==> src/rtl/mux_scan_deserializer.sv <==
// Scans the 16:1 select tree channel by channel and packs the samples into a word with valid/ready.
// Optional MUX_SCAN_PARITY_EN adds a registered parity output over the scanned channels.
module mux_scan_deserializer #(
    parameter int LAST_CH    = 15,
    parameter int SETTLE_CYC = 1
) (
    input  logic        clk,
    input  logic        rst_n,
    input  logic        start,
    input  logic        mux_out,
    output logic [3:0]  sel,
    output logic        busy,
    output logic [15:0] data,
    output logic        data_valid,
    input  logic        out_ready
`ifdef MUX_SCAN_PARITY_EN
    ,
    output logic        parity
`endif
);

    typedef enum logic [1:0] {
        IDLE   = 2'd0,
        SETTLE = 2'd1,
        SAMPLE = 2'd2,
        DONE   = 2'd3
    } state_t;

    localparam logic [3:0] LAST_SEL = 4'(LAST_CH);
    // With no settle time the counter is never consulted, so load 0 rather than underflow.
    localparam logic [3:0] CNT_LOAD = (SETTLE_CYC == 0) ? 4'd0 : 4'(SETTLE_CYC - 1);
    localparam state_t     AFTER_SEL = (SETTLE_CYC == 0) ? SAMPLE : SETTLE;

    state_t      r_state;
    logic [3:0]  r_sel;
    logic [3:0]  r_cnt;
    logic [15:0] r_data;
    logic        r_valid;
    logic        r_busy;

    state_t      w_state_next;
    logic [3:0]  w_sel_next;
    logic [3:0]  w_cnt_next;
    logic [15:0] w_data_next;
    logic        w_valid_next;

`ifdef MUX_SCAN_PARITY_EN
    logic r_parity;
    logic w_parity_next;
`endif

    always_comb begin
        w_state_next = r_state;
        w_sel_next   = r_sel;
        w_cnt_next   = r_cnt;
        w_data_next  = r_data;
        w_valid_next = r_valid;
`ifdef MUX_SCAN_PARITY_EN
        w_parity_next = r_parity;
`endif
        case (r_state)
            IDLE: begin
                if (start) begin
                    w_sel_next   = 4'd0;
                    w_data_next  = 16'd0;
                    w_cnt_next   = CNT_LOAD;
                    w_state_next = AFTER_SEL;
                end
            end
            SETTLE: begin
                if (r_cnt == 4'd0) begin
                    w_state_next = SAMPLE;
                end else begin
                    w_cnt_next = r_cnt - 4'd1;
                end
            end
            SAMPLE: begin
                w_data_next[r_sel] = mux_out;
                if (r_sel == LAST_SEL) begin
                    w_state_next = DONE;
                    w_valid_next = 1'b1;
`ifdef MUX_SCAN_PARITY_EN
                    // Unscanned bits were cleared at start, so the full-word XOR is the scanned XOR.
                    w_parity_next = ^w_data_next;
`endif
                end else begin
                    w_sel_next   = r_sel + 4'd1;
                    w_cnt_next   = CNT_LOAD;
                    w_state_next = AFTER_SEL;
                end
            end
            DONE: begin
                if (out_ready) begin
                    w_valid_next = 1'b0;
                    w_state_next = IDLE;
                end
            end
            default: begin
                w_state_next = IDLE;
            end
        endcase
    end

    always_ff @(posedge clk or negedge rst_n) begin
        if (!rst_n) begin
            r_state <= IDLE;
            r_sel   <= 4'd0;
            r_cnt   <= 4'd0;
            r_data  <= 16'd0;
            r_valid <= 1'b0;
            r_busy  <= 1'b0;
        end else begin
            r_state <= w_state_next;
            r_sel   <= w_sel_next;
            r_cnt   <= w_cnt_next;
            r_data  <= w_data_next;
            r_valid <= w_valid_next;
            r_busy  <= (w_state_next != IDLE);
        end
    end

`ifdef MUX_SCAN_PARITY_EN
    always_ff @(posedge clk or negedge rst_n) begin
        if (!rst_n) begin
            r_parity <= 1'b0;
        end else begin
            r_parity <= w_parity_next;
        end
    end
    assign parity = r_parity;
`endif

    assign sel        = r_sel;
    assign busy       = r_busy;
    assign data       = r_data;
    assign data_valid = r_valid;

endmodule

==> config.mk <==
export PLATFORM = asap7
export DESIGN_NAME = mux_scan_deserializer
export DESIGN_NICKNAME = d
export VERILOG_FILES = /design/src/rtl/mux_scan_deserializer.sv
export SDC_FILE = /design/constraint.sdc
export NUM_CORES = 1
export LEC_CHECK = 0
export BUFFER_PORTS_ARGS = -buffer_cell BUFx2_ASAP7_75t_R
export CAP_MARGIN = 20
export CORE_MARGIN = 1.5
export CORE_UTILIZATION = 35
export CORNER = TC
export CTS_BUF_LIST = BUFx8_ASAP7_75t_R
export CTS_CLUSTER_DIAMETER = 30
export DETAILED_ROUTE_END_ITERATION = 8
export GPL_TIMING_DRIVEN = 0
export SLEW_MARGIN = 20
export SYNTH_ARGS = -nofsm -noshare
export SYNTH_HDL_FRONTEND = slang
export SYNTH_SLANG_ARGS = --single-unit
==> constraint.sdc <==
# times in ps, capacitances in fF
create_clock -name clk -period 229 [get_ports clk]
set_clock_uncertainty 5 [all_clocks]
set_input_delay 0 -clock clk [delete_from_list [all_inputs] [get_ports clk]]
set_output_delay 0 -clock clk [all_outputs]
set_load 10 [all_outputs]
==> asap7_excerpts/config.mk <==
# From asap7/config.mk (excerpt)
# A value set with ?= is a default, which the design's own settings replace.
export DONT_USE_CELLS          = *x1p*_ASAP7* *xp*_ASAP7*
export DONT_USE_CELLS          += SDF* ICG*
export IO_PLACER_H             ?= M4
export IO_PLACER_V             ?= M5
export PLACE_DENSITY ?= 0.60
export MIN_ROUTING_LAYER       ?= M2
export MIN_CLK_ROUTING_LAYER   ?= M4
export MAX_ROUTING_LAYER       ?= M7
==> asap7_excerpts/tech.lef <==
# From asap7/lef/asap7_tech_1x_201209.lef (excerpt)
LAYER M2
  TYPE ROUTING ;
  DIRECTION HORIZONTAL ;
  WIDTH 0.018 ;
  PITCH 0.045 0.036 ;
END M2
LAYER M3
  TYPE ROUTING ;
  DIRECTION VERTICAL ;
  PITCH 0.036 ;
  WIDTH 0.018 ;
END M3
LAYER M4
  TYPE ROUTING ;
  DIRECTION HORIZONTAL ;
  PITCH 0.048 ;
  WIDTH 0.024 ;
END M4
LAYER M5
  TYPE ROUTING ;
  DIRECTION VERTICAL ;
  PITCH 0.048 ;
  WIDTH 0.024 ;
END M5
LAYER M6
  TYPE ROUTING ;
  DIRECTION HORIZONTAL ;
  PITCH 0.064 ;
  WIDTH 0.032 ;
END M6
LAYER M7
  TYPE ROUTING ;
  DIRECTION VERTICAL ;
  PITCH 0.064 ;
  WIDTH 0.032 ;
  TYPE ROUTING ;
  DIRECTION VERTICAL ;
END M7
# From asap7/lef/asap7sc7p5t_28_R_1x_220121a.lef (excerpt)
SITE asap7sc7p5t
  CLASS CORE ;
  SIZE 0.054 BY 0.270 ;
END asap7sc7p5t
==> asap7_excerpts/setRC.tcl <==
# From asap7/setRC.tcl (excerpt)
# Resistance in kohm and capacitance in fF, per um of wire. Final timing uses extracted values instead.
set_layer_rc -layer M2 -resistance 4.62311E-02 -capacitance 1.84542E-01
set_layer_rc -layer M3 -resistance 3.63251E-02 -capacitance 1.53955E-01
set_layer_rc -layer M4 -resistance 2.03083E-02 -capacitance 1.89434E-01
set_layer_rc -layer M5 -resistance 1.93005E-02 -capacitance 1.71593E-01
set_layer_rc -layer M6 -resistance 1.18619E-02 -capacitance 1.76146E-01
set_layer_rc -layer M7 -resistance 1.25311E-02 -capacitance 1.47030E-01
set_wire_rc -signal -resistance 3.23151E-02 -capacitance 1.73323E-01
set_wire_rc -clock -resistance 5.13971E-02 -capacitance 1.44549E-01
==> asap7_excerpts/cells.lib <==
/* Excerpt of the cell library that the flow read, with its values unchanged. Cells: for some kinds
   of gate, the type with the most instances after synthesis of run 1. Some cells of the worst setup
   path after synthesis of run 1 are included. Some of that path's arcs have their delay table, with
   only the index points near the path's slews and loads. Of an arc's conditions, only those that
   set its delay on the path are kept. Units and nominal conditions, the same in each file, are
   given once. Other cells, attributes and tables are omitted. */
/* asap7/lib/NLDM/asap7sc7p5t_AO_RVT_TT_nldm_211120.lib.gz */
library (asap7sc7p5t_AO_RVT_TT_nldm_211120) {
  delay_model : table_lookup;
  capacitive_load_unit (1,ff);
  leakage_power_unit : "1pW";
  time_unit : "1ps";
  voltage_unit : "1V";
  nom_temperature : 25;
  nom_voltage : 0.7;
  operating_conditions (PVT_0P7V_25C) {
    process : 1;
    temperature : 25;
    voltage : 0.7;
  }
  lu_table_template (delay_template_7x7_x1) {
    variable_1 : input_net_transition;
    variable_2 : total_output_net_capacitance;
  }
  cell (AO32x1_ASAP7_75t_R) {
    area : 0.11664;
    pin (Y) {
      direction : output;
      function : "(A1 * A2 * A3) + (B1 * B2)";
      timing () {
        related_pin : "A3";
        timing_sense : positive_unate;
        timing_type : combinational;
        when : "(A1 * A2 * B1 * !B2)";
        cell_rise (delay_template_7x7_x1) {
          index_1 ("20, 40, 80");
          index_2 ("0.72, 1.44");
          values ( \
            "25.7983, 29.5538", \
            "28.7988, 32.5942", \
            "33.3005, 37.2153" \
          );
        }
      }
    }
    pin (A1) {
      direction : input;
      capacitance : 0.502399;
      rise_capacitance : 0.498511;
      fall_capacitance : 0.502399;
    }
    pin (A2) {
      direction : input;
      capacitance : 0.416872;
      rise_capacitance : 0.416872;
      fall_capacitance : 0.413182;
    }
    pin (A3) {
      direction : input;
      capacitance : 0.465327;
      rise_capacitance : 0.465327;
      fall_capacitance : 0.461051;
    }
    pin (B1) {
      direction : input;
      capacitance : 0.443051;
      rise_capacitance : 0.443051;
      fall_capacitance : 0.443037;
    }
    pin (B2) {
      direction : input;
      capacitance : 0.401133;
      rise_capacitance : 0.401133;
      fall_capacitance : 0.395474;
    }
  }
}
/* asap7/lib/NLDM/asap7sc7p5t_INVBUF_RVT_TT_nldm_220122.lib.gz */
library (asap7sc7p5t_INVBUF_RVT_TT_nldm_211120) {
  lu_table_template (delay_template_7x7_x1) {
    variable_1 : input_net_transition;
    variable_2 : total_output_net_capacitance;
  }
  cell (INVx1_ASAP7_75t_R) {
    area : 0.04374;
    leakage_power () {
      value : 51.1588;
    }
    pin (Y) {
      direction : output;
      function : "!A";
    }
    pin (A) {
      direction : input;
      capacitance : 0.619928;
      rise_capacitance : 0.619928;
      fall_capacitance : 0.619647;
    }
  }
  cell (INVx2_ASAP7_75t_R) {
    area : 0.05832;
    pin (Y) {
      direction : output;
      function : "!A";
      timing () {
        related_pin : "A";
        timing_sense : negative_unate;
        timing_type : combinational;
        cell_rise (delay_template_7x7_x1) {
          index_1 ("40, 80");
          index_2 ("5.76, 11.52, 23.04");
          values ( \
            "27.8112, 39.6002, 62.1793", \
            "38.1003, 53.869, 77.4781" \
          );
        }
      }
    }
    pin (A) {
      direction : input;
      capacitance : 1.19281;
      rise_capacitance : 1.19281;
      fall_capacitance : 1.19161;
    }
  }
}
/* asap7/lib/NLDM/asap7sc7p5t_OA_RVT_TT_nldm_211120.lib.gz */
library (asap7sc7p5t_OA_RVT_TT_nldm_211120) {
  lu_table_template (delay_template_7x7_x1) {
    variable_1 : input_net_transition;
    variable_2 : total_output_net_capacitance;
  }
  cell (OA21x2_ASAP7_75t_R) {
    area : 0.10206;
    pin (Y) {
      direction : output;
      function : "(A1 * B) + (A2 * B)";
      timing () {
        related_pin : "B";
        timing_sense : positive_unate;
        timing_type : combinational;
        when : "(A1 * !A2)";
        cell_rise (delay_template_7x7_x1) {
          index_1 ("10, 20, 40");
          index_2 ("1.44, 2.88, 5.76");
          values ( \
            "22.9436, 26.6196, 33.0126", \
            "25.2324, 28.9025, 35.2839", \
            "29.2952, 33.0099, 39.4472" \
          );
        }
      }
    }
    pin (A1) {
      direction : input;
      capacitance : 0.554684;
      rise_capacitance : 0.547145;
      fall_capacitance : 0.554684;
    }
    pin (A2) {
      direction : input;
      capacitance : 0.584891;
      rise_capacitance : 0.583924;
      fall_capacitance : 0.584891;
    }
    pin (B) {
      direction : input;
      capacitance : 0.572654;
      rise_capacitance : 0.572654;
      fall_capacitance : 0.565111;
    }
  }
}
/* asap7/lib/NLDM/asap7sc7p5t_SEQ_RVT_TT_nldm_220123.lib */
library (asap7sc7p5t_SEQ_RVT_TT_nldm_220123) {
  lu_table_template (delay_template_7x7) {
    variable_1 : input_net_transition;
    variable_2 : total_output_net_capacitance;
  }
  cell (DFFASRHQNx1_ASAP7_75t_R) {
    area : 0.37908;
    leakage_power () {
      value : 288.555;
    }
    pin (QN) {
      direction : output;
      function : "IQN";
      timing () {
        related_pin : "CLK";
        timing_sense : non_unate;
        timing_type : rising_edge;
        cell_fall (delay_template_7x7) {
          index_1 ("5, 10");
          index_2 ("1.44, 2.88, 5.76");
          values ( \
            "58.133, 67.2161, 80.6453", \
            "59.8579, 68.9454, 82.3745" \
          );
        }
      }
    }
    pin (CLK) {
      direction : input;
      capacitance : 0.462899;
      rise_capacitance : 0.462899;
      fall_capacitance : 0.461096;
    }
    pin (D) {
      direction : input;
      capacitance : 0.561679;
      rise_capacitance : 0.561679;
      fall_capacitance : 0.558755;
    }
    pin (RESETN) {
      direction : input;
      capacitance : 0.73979;
      rise_capacitance : 0.73979;
      fall_capacitance : 0.737324;
    }
    pin (SETN) {
      direction : input;
      capacitance : 1.07945;
      rise_capacitance : 1.07724;
      fall_capacitance : 1.07945;
    }
    ff (IQN,IQNN) {
      clear : "!SETN";
      clocked_on : "CLK";
      next_state : "!D";
      preset : "!RESETN";
    }
  }
}
/* asap7/lib/NLDM/asap7sc7p5t_SIMPLE_RVT_TT_nldm_211120.lib.gz */
library (asap7sc7p5t_SIMPLE_RVT_TT_nldm_211120) {
  lu_table_template (delay_template_7x7_x1) {
    variable_1 : input_net_transition;
    variable_2 : total_output_net_capacitance;
  }
  cell (AND3x1_ASAP7_75t_R) {
    area : 0.08748;
    leakage_power () {
      value : 100.76;
    }
    pin (Y) {
      direction : output;
      function : "(A * B * C)";
    }
    pin (A) {
      direction : input;
      capacitance : 0.589755;
      rise_capacitance : 0.589102;
      fall_capacitance : 0.589755;
    }
    pin (B) {
      direction : input;
      capacitance : 0.553015;
      rise_capacitance : 0.553015;
      fall_capacitance : 0.541101;
    }
    pin (C) {
      direction : input;
      capacitance : 0.55229;
      rise_capacitance : 0.55229;
      fall_capacitance : 0.539277;
    }
  }
  cell (AND4x1_ASAP7_75t_R) {
    area : 0.10206;
    pin (Y) {
      direction : output;
      function : "(A * B * C * D)";
      timing () {
        related_pin : "A";
        timing_sense : positive_unate;
        timing_type : combinational;
        cell_rise (delay_template_7x7_x1) {
          index_1 ("20, 40, 80");
          index_2 ("0.72, 1.44");
          values ( \
            "30.1695, 34.3027", \
            "35.3455, 39.5415", \
            "42.5399, 46.7576" \
          );
        }
      }
    }
    pin (A) {
      direction : input;
      capacitance : 0.59462;
      rise_capacitance : 0.593463;
      fall_capacitance : 0.59462;
    }
    pin (B) {
      direction : input;
      capacitance : 0.552521;
      rise_capacitance : 0.552521;
      fall_capacitance : 0.541169;
    }
    pin (C) {
      direction : input;
      capacitance : 0.549304;
      rise_capacitance : 0.549304;
      fall_capacitance : 0.53609;
    }
    pin (D) {
      direction : input;
      capacitance : 0.567779;
      rise_capacitance : 0.567779;
      fall_capacitance : 0.554802;
    }
  }
  cell (OR2x2_ASAP7_75t_R) {
    area : 0.08748;
    leakage_power () {
      value : 150.186;
    }
    pin (Y) {
      direction : output;
      function : "(A) + (B)";
    }
    pin (A) {
      direction : input;
      capacitance : 0.506717;
      rise_capacitance : 0.495458;
      fall_capacitance : 0.506717;
    }
    pin (B) {
      direction : input;
      capacitance : 0.520764;
      rise_capacitance : 0.520764;
      fall_capacitance : 0.519559;
    }
  }
}
Use of the excerpt's cells after synthesis of run 1
{"cell_type": "INVx1", "count": 29, "total_area_um2": 1.268}
{"cell_type": "DFFASRHQNx1", "count": 28, "total_area_um2": 10.614}
{"cell_type": "AND3x1", "count": 18, "total_area_um2": 1.575}
{"cell_type": "OR2x2", "count": 12, "total_area_um2": 1.050}
{"cell_type": "OA21x2", "count": 6, "total_area_um2": 0.612}
{"cell_type": "AO32x1", "count": 5, "total_area_um2": 0.583}
{"cell_type": "AND4x1", "count": 5, "total_area_um2": 0.510}
{"cell_type": "INVx2", "count": 2, "total_area_um2": 0.117}
{"cell_type": "types not in the excerpt (23)", "count": 60, "total_area_um2": 6.984}
{"cell_type": "total", "count": 165, "total_area_um2": 23.313}

Cell delays on the worst setup path before layout of run 1
No wires, ideal clock.
{"block": "synth_path_start", "kind": "register -> register", "launch_clock_arrival_ps": 0.0}
{"cell_type": "DFFASRHQNx1", "pins": "CLK->QN", "edges": "rise->fall", "input_transition_ps": 0.0, "output_load_fF": 4.07, "arc_delay_ps": 71.0}
{"cell_type": "INVx2", "pins": "A->Y", "edges": "fall->rise", "input_transition_ps": 45.7, "output_load_fF": 13.21, "arc_delay_ps": 45.0}
{"cell_type": "AND4x1", "pins": "A->Y", "edges": "rise->rise", "input_transition_ps": 64.0, "output_load_fF": 0.53, "arc_delay_ps": 38.6}
{"cell_type": "BUFx2", "pins": "A->Y", "edges": "rise->rise", "input_transition_ps": 14.1, "output_load_fF": 5.63, "arc_delay_ps": 29.4}
{"cell_type": "AO32x1", "pins": "A3->Y", "edges": "rise->rise", "input_transition_ps": 28.4, "output_load_fF": 0.57, "arc_delay_ps": 26.3}
{"cell_type": "OA21x2", "pins": "B->Y", "edges": "rise->rise", "input_transition_ps": 14.7, "output_load_fF": 0.56, "arc_delay_ps": 21.8}
{"block": "synth_capture", "arrival_time_ps": 232.0, "required_time_ps": 205.2, "slack_ps": -26.8}

==> results of run 1 <==
report_power, final:
part           internal [mW]  switching [mW]  total, mW
combinational          0.156           0.216      0.372
clock                 0.0451          0.0434     0.0885
sequential             0.142          0.0179      0.159
total                  0.342           0.277      0.619
critical path, delay by kind of cell, from the launching register on:
kind | cells | cell delay, ps
flops | 1 | 74
simple gates | 2 | 64
buf+inv | 2 | 49
compound gates | 1 | 38
kinds of logic after synthesis:
kind of cell | synth area share (%)
other | 0.188
flip-flops | 45.5
AO/OA/AOI/OAI | 21.1
buffers and inverters | 9.88
AND/OR/NAND/NOR | 23.3
final cells by class:
class | count | area, um2 | share of cell area [%]
flip-flops and latches | 28 | 10.6 | 34.0
multi-input cells | 95 | 10.6 | 33.8
repair buffers | 50 | 3.94 | 12.6
well taps | 58 | 1.69 | 5.41
inverters | 31 | 1.46 | 4.66
plain buffers | 10 | 1.24 | 3.96
tie cells | 28 | 1.22 | 3.92
clock buffers | 3 | 0.525 | 1.68
placed cells by master (no fill, tap or decap):
| master | instances |
|---|---|
| DFFASRHQNx1 | 28 |
| AO221x1 | 1 |
| AND4x2 | 1 |
| AO32x1 | 5 |
| OR4x2 | 2 |
| BUFx6f | 8 |
| INVx2 | 5 |
| AND4x1 | 5 |
| AND2x4 | 2 |
| AOI21x1 | 1 |
| TIEHIx1 | 28 |
| NAND3x1 | 1 |
| BUFx3 | 15 |
| AND5x1 | 1 |
| AO22x1 | 1 |
| AOI211x1 | 11 |
| AO21x1 | 4 |
| OA21x2 | 6 |
| NAND2x1 | 5 |
| AOI221x1 | 1 |
| AND2x2 | 5 |
| OR4x1 | 2 |
| OR2x2 | 12 |
| AO221x2 | 1 |
| NOR2x2 | 2 |
| NOR2x1 | 2 |
| AND3x1 | 15 |
| BUFx2 | 37 |
| BUFx8 | 3 |
| OAI21x1 | 5 |
| INVx1 | 25 |
| AND3x2 | 3 |
| INVx3 | 1 |
| OA211x2 | 1 |
final timing paths:
check                                  startpoint                endpoint  slack [ps]  cells after the start
max reg2reg                  r_state[1]$_DFF_PN0_    r_cnt[1]$_DFFE_PN0P_          -5                      5
min in group asynchronous                   rst_n     data[5]$_DFFE_PN0P_           9                      4
min reg2reg                data_valid$_DFFE_PN0P_  data_valid$_DFFE_PN0P_          64                      2
min                                     out_ready  data_valid$_DFFE_PN0P_           7                      5
max                          r_state[1]$_DFF_PN0_    r_cnt[1]$_DFFE_PN0P_          -5                      5
max in group asynchronous                   rst_n    r_cnt[1]$_DFFE_PN0P_         176                      4
state kept, by name, indices dropped and copies added, names as in the netlist:
signal and flops:
sel 4, r_cnt 4, data 16, r_state 2, busy 1, data_valid 1
layer usage:
metal | vias up | global-route usage, % | share of wire [%]
M7 | - | 0 | 0
M5 | 0 | 1.20 | 2.3
M3 | 71 | 8.89 | 46
M4 | 15 | 1.55 | 8.5
M6 | 0 | 0 | 0
M2 | 979 | 10.9 | 42
M1 | 693 | - | -
per-stage QoR:
| stage | std cells | hold slack [ps] | instance area (um2) | setup WS, ps | setup TNS (ps) |
|---|---|---|---|---|---|
| 2_1_floorplan | 192 | -26.2 | 24.6 | -12.6 | -54.9 |
| 3_3_place_gp | 276 | 14.5 | 28.2 | -15.5 | -167 |
| 3_5_place_dp | 276 | 14.7 | 28.2 | -14.6 | -174 |
| 4_1_cts | 297 | 6.60 | 30.6 | -4.57 | -10.4 |
| 5_1_grt | 303 | 8.22 | 31.3 | -10.3 | -38.8 |
| 6_report | 303 | 7.04 | 31.3 | -5.34 | -8.86 |
timing repair:
action                                  4_1_cts  5_1_grt
gates resized for setup                      13        3
endpoints found under the setup margin       19       17
hold buffers                                  8        0
setup buffers                                10        6
pin swaps                                     2        2
hold endpoints to repair                     39        0
cloned                                        0        0
==> metrics, run 1 <==
status=finished, violations left; failing checks=setup timing; Final period util=102%; DR WL/cell=1.55 um; Final Hold Violating Endpoints=0; Max Root-Sink Buffers=2; DIE AREA=125 um2; RSZ-0062 raised after global routing=yes; slew of the pin with the lowest slew margin=129 ps; Synth top area share=45.5%; Clock Pin Slew Worst Setup and Hold Paths=between 15 and 20 ps; CP max stage cell=DFFASRHQNx1; clock root buffer=BUFx8; CP cell instances=BUFx6f -> BUFx3 -> AND3x1 -> OR4x1 -> AO221x2; Rel. slew slack=59.8%; synthesized area=23.3 um2; pin count of the biggest net entering global routing=29; IO Count=27; Final nets=252; Rows=29; Seq/Total Area, Yosys=45.5%; post-DR vias/cell=between 5 and 6; Setup-failing EPs final=3; Power Total=0.619 mW; Die W=~11 um; vias in the first global route=1,587; total clock sinks=28; routed wire length=between 400 and 500 um; crit path launch type=register; H-tree levels=1; diode count=0; M4 WL=40 um; Tot GR Track Use=4.64%; CTS tree=built; Gate Count Post-Synth=165; Synth cell types=31; CTS buffer count=3; first-pass GRT wire length=between 700 and 800 um; Core Region=63.4 um2; 1st-iter DRT viols=55; Detail Placement HPWL=336 um; Vias=1,758; DRC=0; Setup WS post-layout=-5.34 ps; clock latency on the worst-skew pair=46 ps; max_cap viols=0; grt ovf=0; Pwr Density=19,800 nW/um2; Slew Viols, Final=0; Synth Register Bits=28; WL M2=200 um; count leader, synth=INVx1; drt pass-1 iters=3; CP arrival=between 200 and 300 ps; CP peak stage delay=about 74 ps; Peak VDD IR=5.34 mV; most common library cells after synthesis=INVx1, DFFASRHQNx1, AND3x1; Hold Path Class=input port to register; FILL cells=about 370; Yosys warnings=1; Die H=approximately 11 um; RePlAce Congestion=between 0.5 and 0.6; critical path data required time=267 ps; WL M3=about 220 um; PortBufs=26; DRT antenna net count=0; post-synth top area cell=DFFASRHQNx1; Syn-to-layout area delta=34.1%; Crit Path Max Fanout=5; kind of end point of the critical path=register; Post-synth top flop=DFFASRHQNx1; fin crit period=~230 ps; achievable frequency=4.27 GHz; syn_area_per_cell=0.141 um2; top post-synthesis cells by area=DFFASRHQNx1, AOI211x1, AND3x1, INVx1, OR2x2; share of cells above drive strength 1=42.4%; Worst Setup Path Type=register to register; asr flop ratio synth=100%; Leakage=25.3 nW; Initial Util=36.8%; post-layout util=49.3%
Power figures use the tool's default switching activity.
==> inputs of run 2 (changes only) <==
--- a/config.mk
+++ b/config.mk
@@ -10,3 +10,3 @@
 export CORE_MARGIN = 1.5
-export CORE_UTILIZATION = 35
+export CORE_UTILIZATION = 50
 export CORNER = TC
@@ -16,2 +16,3 @@
 export GPL_TIMING_DRIVEN = 0
+export PLACE_DENSITY = 0.76
 export SLEW_MARGIN = 20
@@ -20 +21,2 @@
 export SYNTH_SLANG_ARGS = --single-unit
+export TNS_END_PERCENT = 50
==> constraint.sdc (replaced) <==
# times in ps, capacitances in fF
create_clock -name clk -period 229 [get_ports clk]
set_clock_uncertainty 5 [all_clocks]
set_input_delay 11.45 -clock clk [delete_from_list [all_inputs] [get_ports clk]]
set_output_delay 11.45 -clock clk [all_outputs]
set_load 10 [all_outputs]
==> run 2 against run 1 <==
Compared with the run above:
- the flow still finishes with violations (setup timing)
- via count rose by 1.8%
- cell count fell by 6.3%
- non-clock buffer count fell by 9
- clock power fell by 3.2%
- critical path depth fell by 1
- global-route usage rose by 1.2 points
- fmax fell by 2.4%
- final area fell by 3.3%
- sequential cell count did not move
- count of clock-buffer cells in the layout did not move
- sequential power barely moved
- die area fell by 22%
- largest cell class unchanged
- highest routed layer unchanged
==> metrics, run 2 (same netlist as run 1, synthesis figures left out) <==
status=finished, violations left; failing checks=setup timing; Final period util=105% (+2.6 points); WL M3=247 um (+13%); Buf/Inv on CP=1 (-1); total clock sinks=28 (unchanged); Max Root-Sink Buffers=2 (unchanged); hold path cells=4 (-1); diode count=0 (unchanged); Clock Pin Slew Worst Setup and Hold Paths=17 ps (about the same); flop2flop setup slack=-11 ps (-6 ps); post-DR vias/cell=6.30 (+8.6%); final instance area=30.2 um2 (-3.3%); Tot GR Track Use=5.85% (+1.2 points); GRT Max-Usage Layer=M2; commonest non-fill, non-tap cell in the layout=BUFx2; stages on the worst setup path=4 (-1); Hold Path Class=input port to register; Largest register FFs=16 (unchanged); pin count of the biggest net entering global routing=29 (unchanged); Hold Startpoint=out_ready; Post-Route Setup TNS=-16.8 ps (-7.96 ps); pre-CTS WS=-13.3 ps (+1.35 ps); CP delay by family, top=simple AND/OR/NAND/NOR gates; DR WL/cell=1.69 um (+8.7%); M2 Use GR=13.0% (+2.1 points); Die W=9.83 um (-12%); Detail Placement HPWL=349 um (+4.0%); drt pass-1 iters=3 (unchanged); CP arrival=277 ps (+5 ps); Initial Util=52.9% (+16 points); Power Total=0.611 mW (-1.3%); Worst Setup Path Type=register to register; DRT antenna net count=0 (unchanged); Pwr Density=20,200 nW/um2 (+2.1%); Die H=9.83 um (-12%); 1st-iter DRT viols=59 (+7.3%); H-tree levels=1 (unchanged); Vias=1,790 (+1.8%); Core Region=44.1 um2 (-30%); commonest cells after routing, fill and taps aside=BUFx2, DFFASRHQNx1, TIEHIx1, INVx1, AND3x1; CP peak stage delay=80 ps (+5 ps); Rows=24 (-17%); Peak VDD IR=4.64 mV (-13%); Leakage=23.9 nW (-5.4%); Crit Path Max Fanout=7 (+2); CTS tree=built; Placement Cell Area=27.8 um2 (-1.2%); RR Startpoint=r_state[0]$_DFF_PN0_; Rel. slew slack=60.4% (+0.65 points); slew of the pin with the lowest slew margin=127 ps (-2.07 ps); Multi-input gate area=10.6 um2 (-0.14%); reg2reg path depth=4 (-1); crit path launch type=register; routed wire length=480 um (+1.9%); Setup WS post-layout=-11.2 ps (-5.86 ps); routing usage on M3=12.2% (+3.4 points); achievable frequency=4.16 GHz (-2.4%); PortBufs=26 (unchanged); DIE AREA=96.6 um2 (-22%); RSZ-0062 raised after global routing=yes; FILL cells=226 (-38%); Min Hold Slack=4.04 ps (-3.01 ps); CP cell instances=INVx2 -> OR4x2 -> AND5x1 -> AO221x2; kind of end point of the critical path=register; critical path data required time=266 ps (about the same); M4 Use GR=1.70% (+0.15 points); CTS buffer count=3 (unchanged); Slew Viols, Final=0 (unchanged); Setup-failing EPs final=5 (+2); register area=10.6 um2 (unchanged); max_cap viols=0 (unchanged); first-pass GRT wire length=749 um (-0.79%); DRC=0 (unchanged); WL M2=173 um (-14%); Worst R2R End=r_cnt[1]$_DFFE_PN0P_; Final nets=243 (-3.6%); vias in the first global route=1,575 (-0.76%); share of cells above drive strength 1=40.3% (-2.2 points); RePlAce Congestion=0.507 (-2.6%); grt ovf=0 (unchanged); Syn-to-layout area delta=29.6%; Worst Hold Endpoint=data_valid$_DFFE_PN0P_; fin crit period=240 ps (+5.86 ps); IO Count=27 (unchanged); clock root buffer=BUFx8; clock latency on the worst-skew pair=46 ps (about the same); M4 WL=51 um (+28%); Final Hold Violating Endpoints=0 (unchanged); CP max stage cell=DFFASRHQNx1
## run 2: timing repair
| item | 4_1_cts | 5_1_grt |
|---|---|---|
| setup buffers | 6 | 4 |
| hold buffers | 4 | 0 |
| hold endpoints to repair | 32 | 0 |
| endpoints found under the setup margin | 19 | 18 |
| pin swaps | 2 | 3 |
| gates resized for setup | 9 | 8 |
| cloned | 0 | 1 |
## run 2: worst max-delay path by stage
| stage | start | slack, ps | end |
|---|---|---|---|
| 3_5_place_dp | r_state[0]$_DFF_PN0_ | -13 | data[4]$_DFFE_PN0P_ |
| 3_3_place_gp | r_state[1]$_DFF_PN0_ | -14 | data[12]$_DFFE_PN0P_ |
| 6_report | r_state[0]$_DFF_PN0_ | -11 | r_cnt[1]$_DFFE_PN0P_ |
| 4_1_cts | r_state[1]$_DFF_PN0_ | -7 | data[0]$_DFFE_PN0P_ |
| 5_1_grt | r_state[0]$_DFF_PN0_ | -13 | r_cnt[1]$_DFFE_PN0P_ |
| 2_1_floorplan | sel[3]$_DFFE_PN0P_ | -13 | data[8]$_DFFE_PN0P_ |
## run 2: cell type report
class,count,area share [%]
Timing Repair Buffer,41,10.6
Sequential cell,28,35.1
Buffer,10,4.10
Tie cell,28,4.05
Clock buffer,3,1.74
Tap cell,48,4.63
Inverter,31,4.87
Multi-Input combinational cell,95,34.9
## run 2: per-layer routing
| layer | vias up | part of all wire (%) |
|---|---|---|
| M4 | 16 | 11 |
| M5 | 0 | 1.7 |
| M6 | 0 | 0 |
| M7 | - | 0 |
| M3 | 144 | 51 |
| M1 | 675 | - |
| M2 | 955 | 36 |
## run 2: report_power, final
part           total [mW]  internal [mW]  switching (mW)
sequential          0.161          0.142          0.0192
clock              0.0857         0.0450          0.0407
combinational       0.365          0.147           0.218
## run 2: worst register-to-register path, stage by stage (launching register included)
cell	delay, ps
DFFASRHQNx1	80
INVx2	27
OR4x2	60
AND5x1	31
AO221x2	34
## run 2: stage by stage
step           utilization, %  instances
3_5_place_dp             63.1        266
2_1_floorplan               -        192
4_1_cts                  66.7        279
6_report                 68.6        284
5_1_grt                  68.6        284
3_3_place_gp             63.1        266
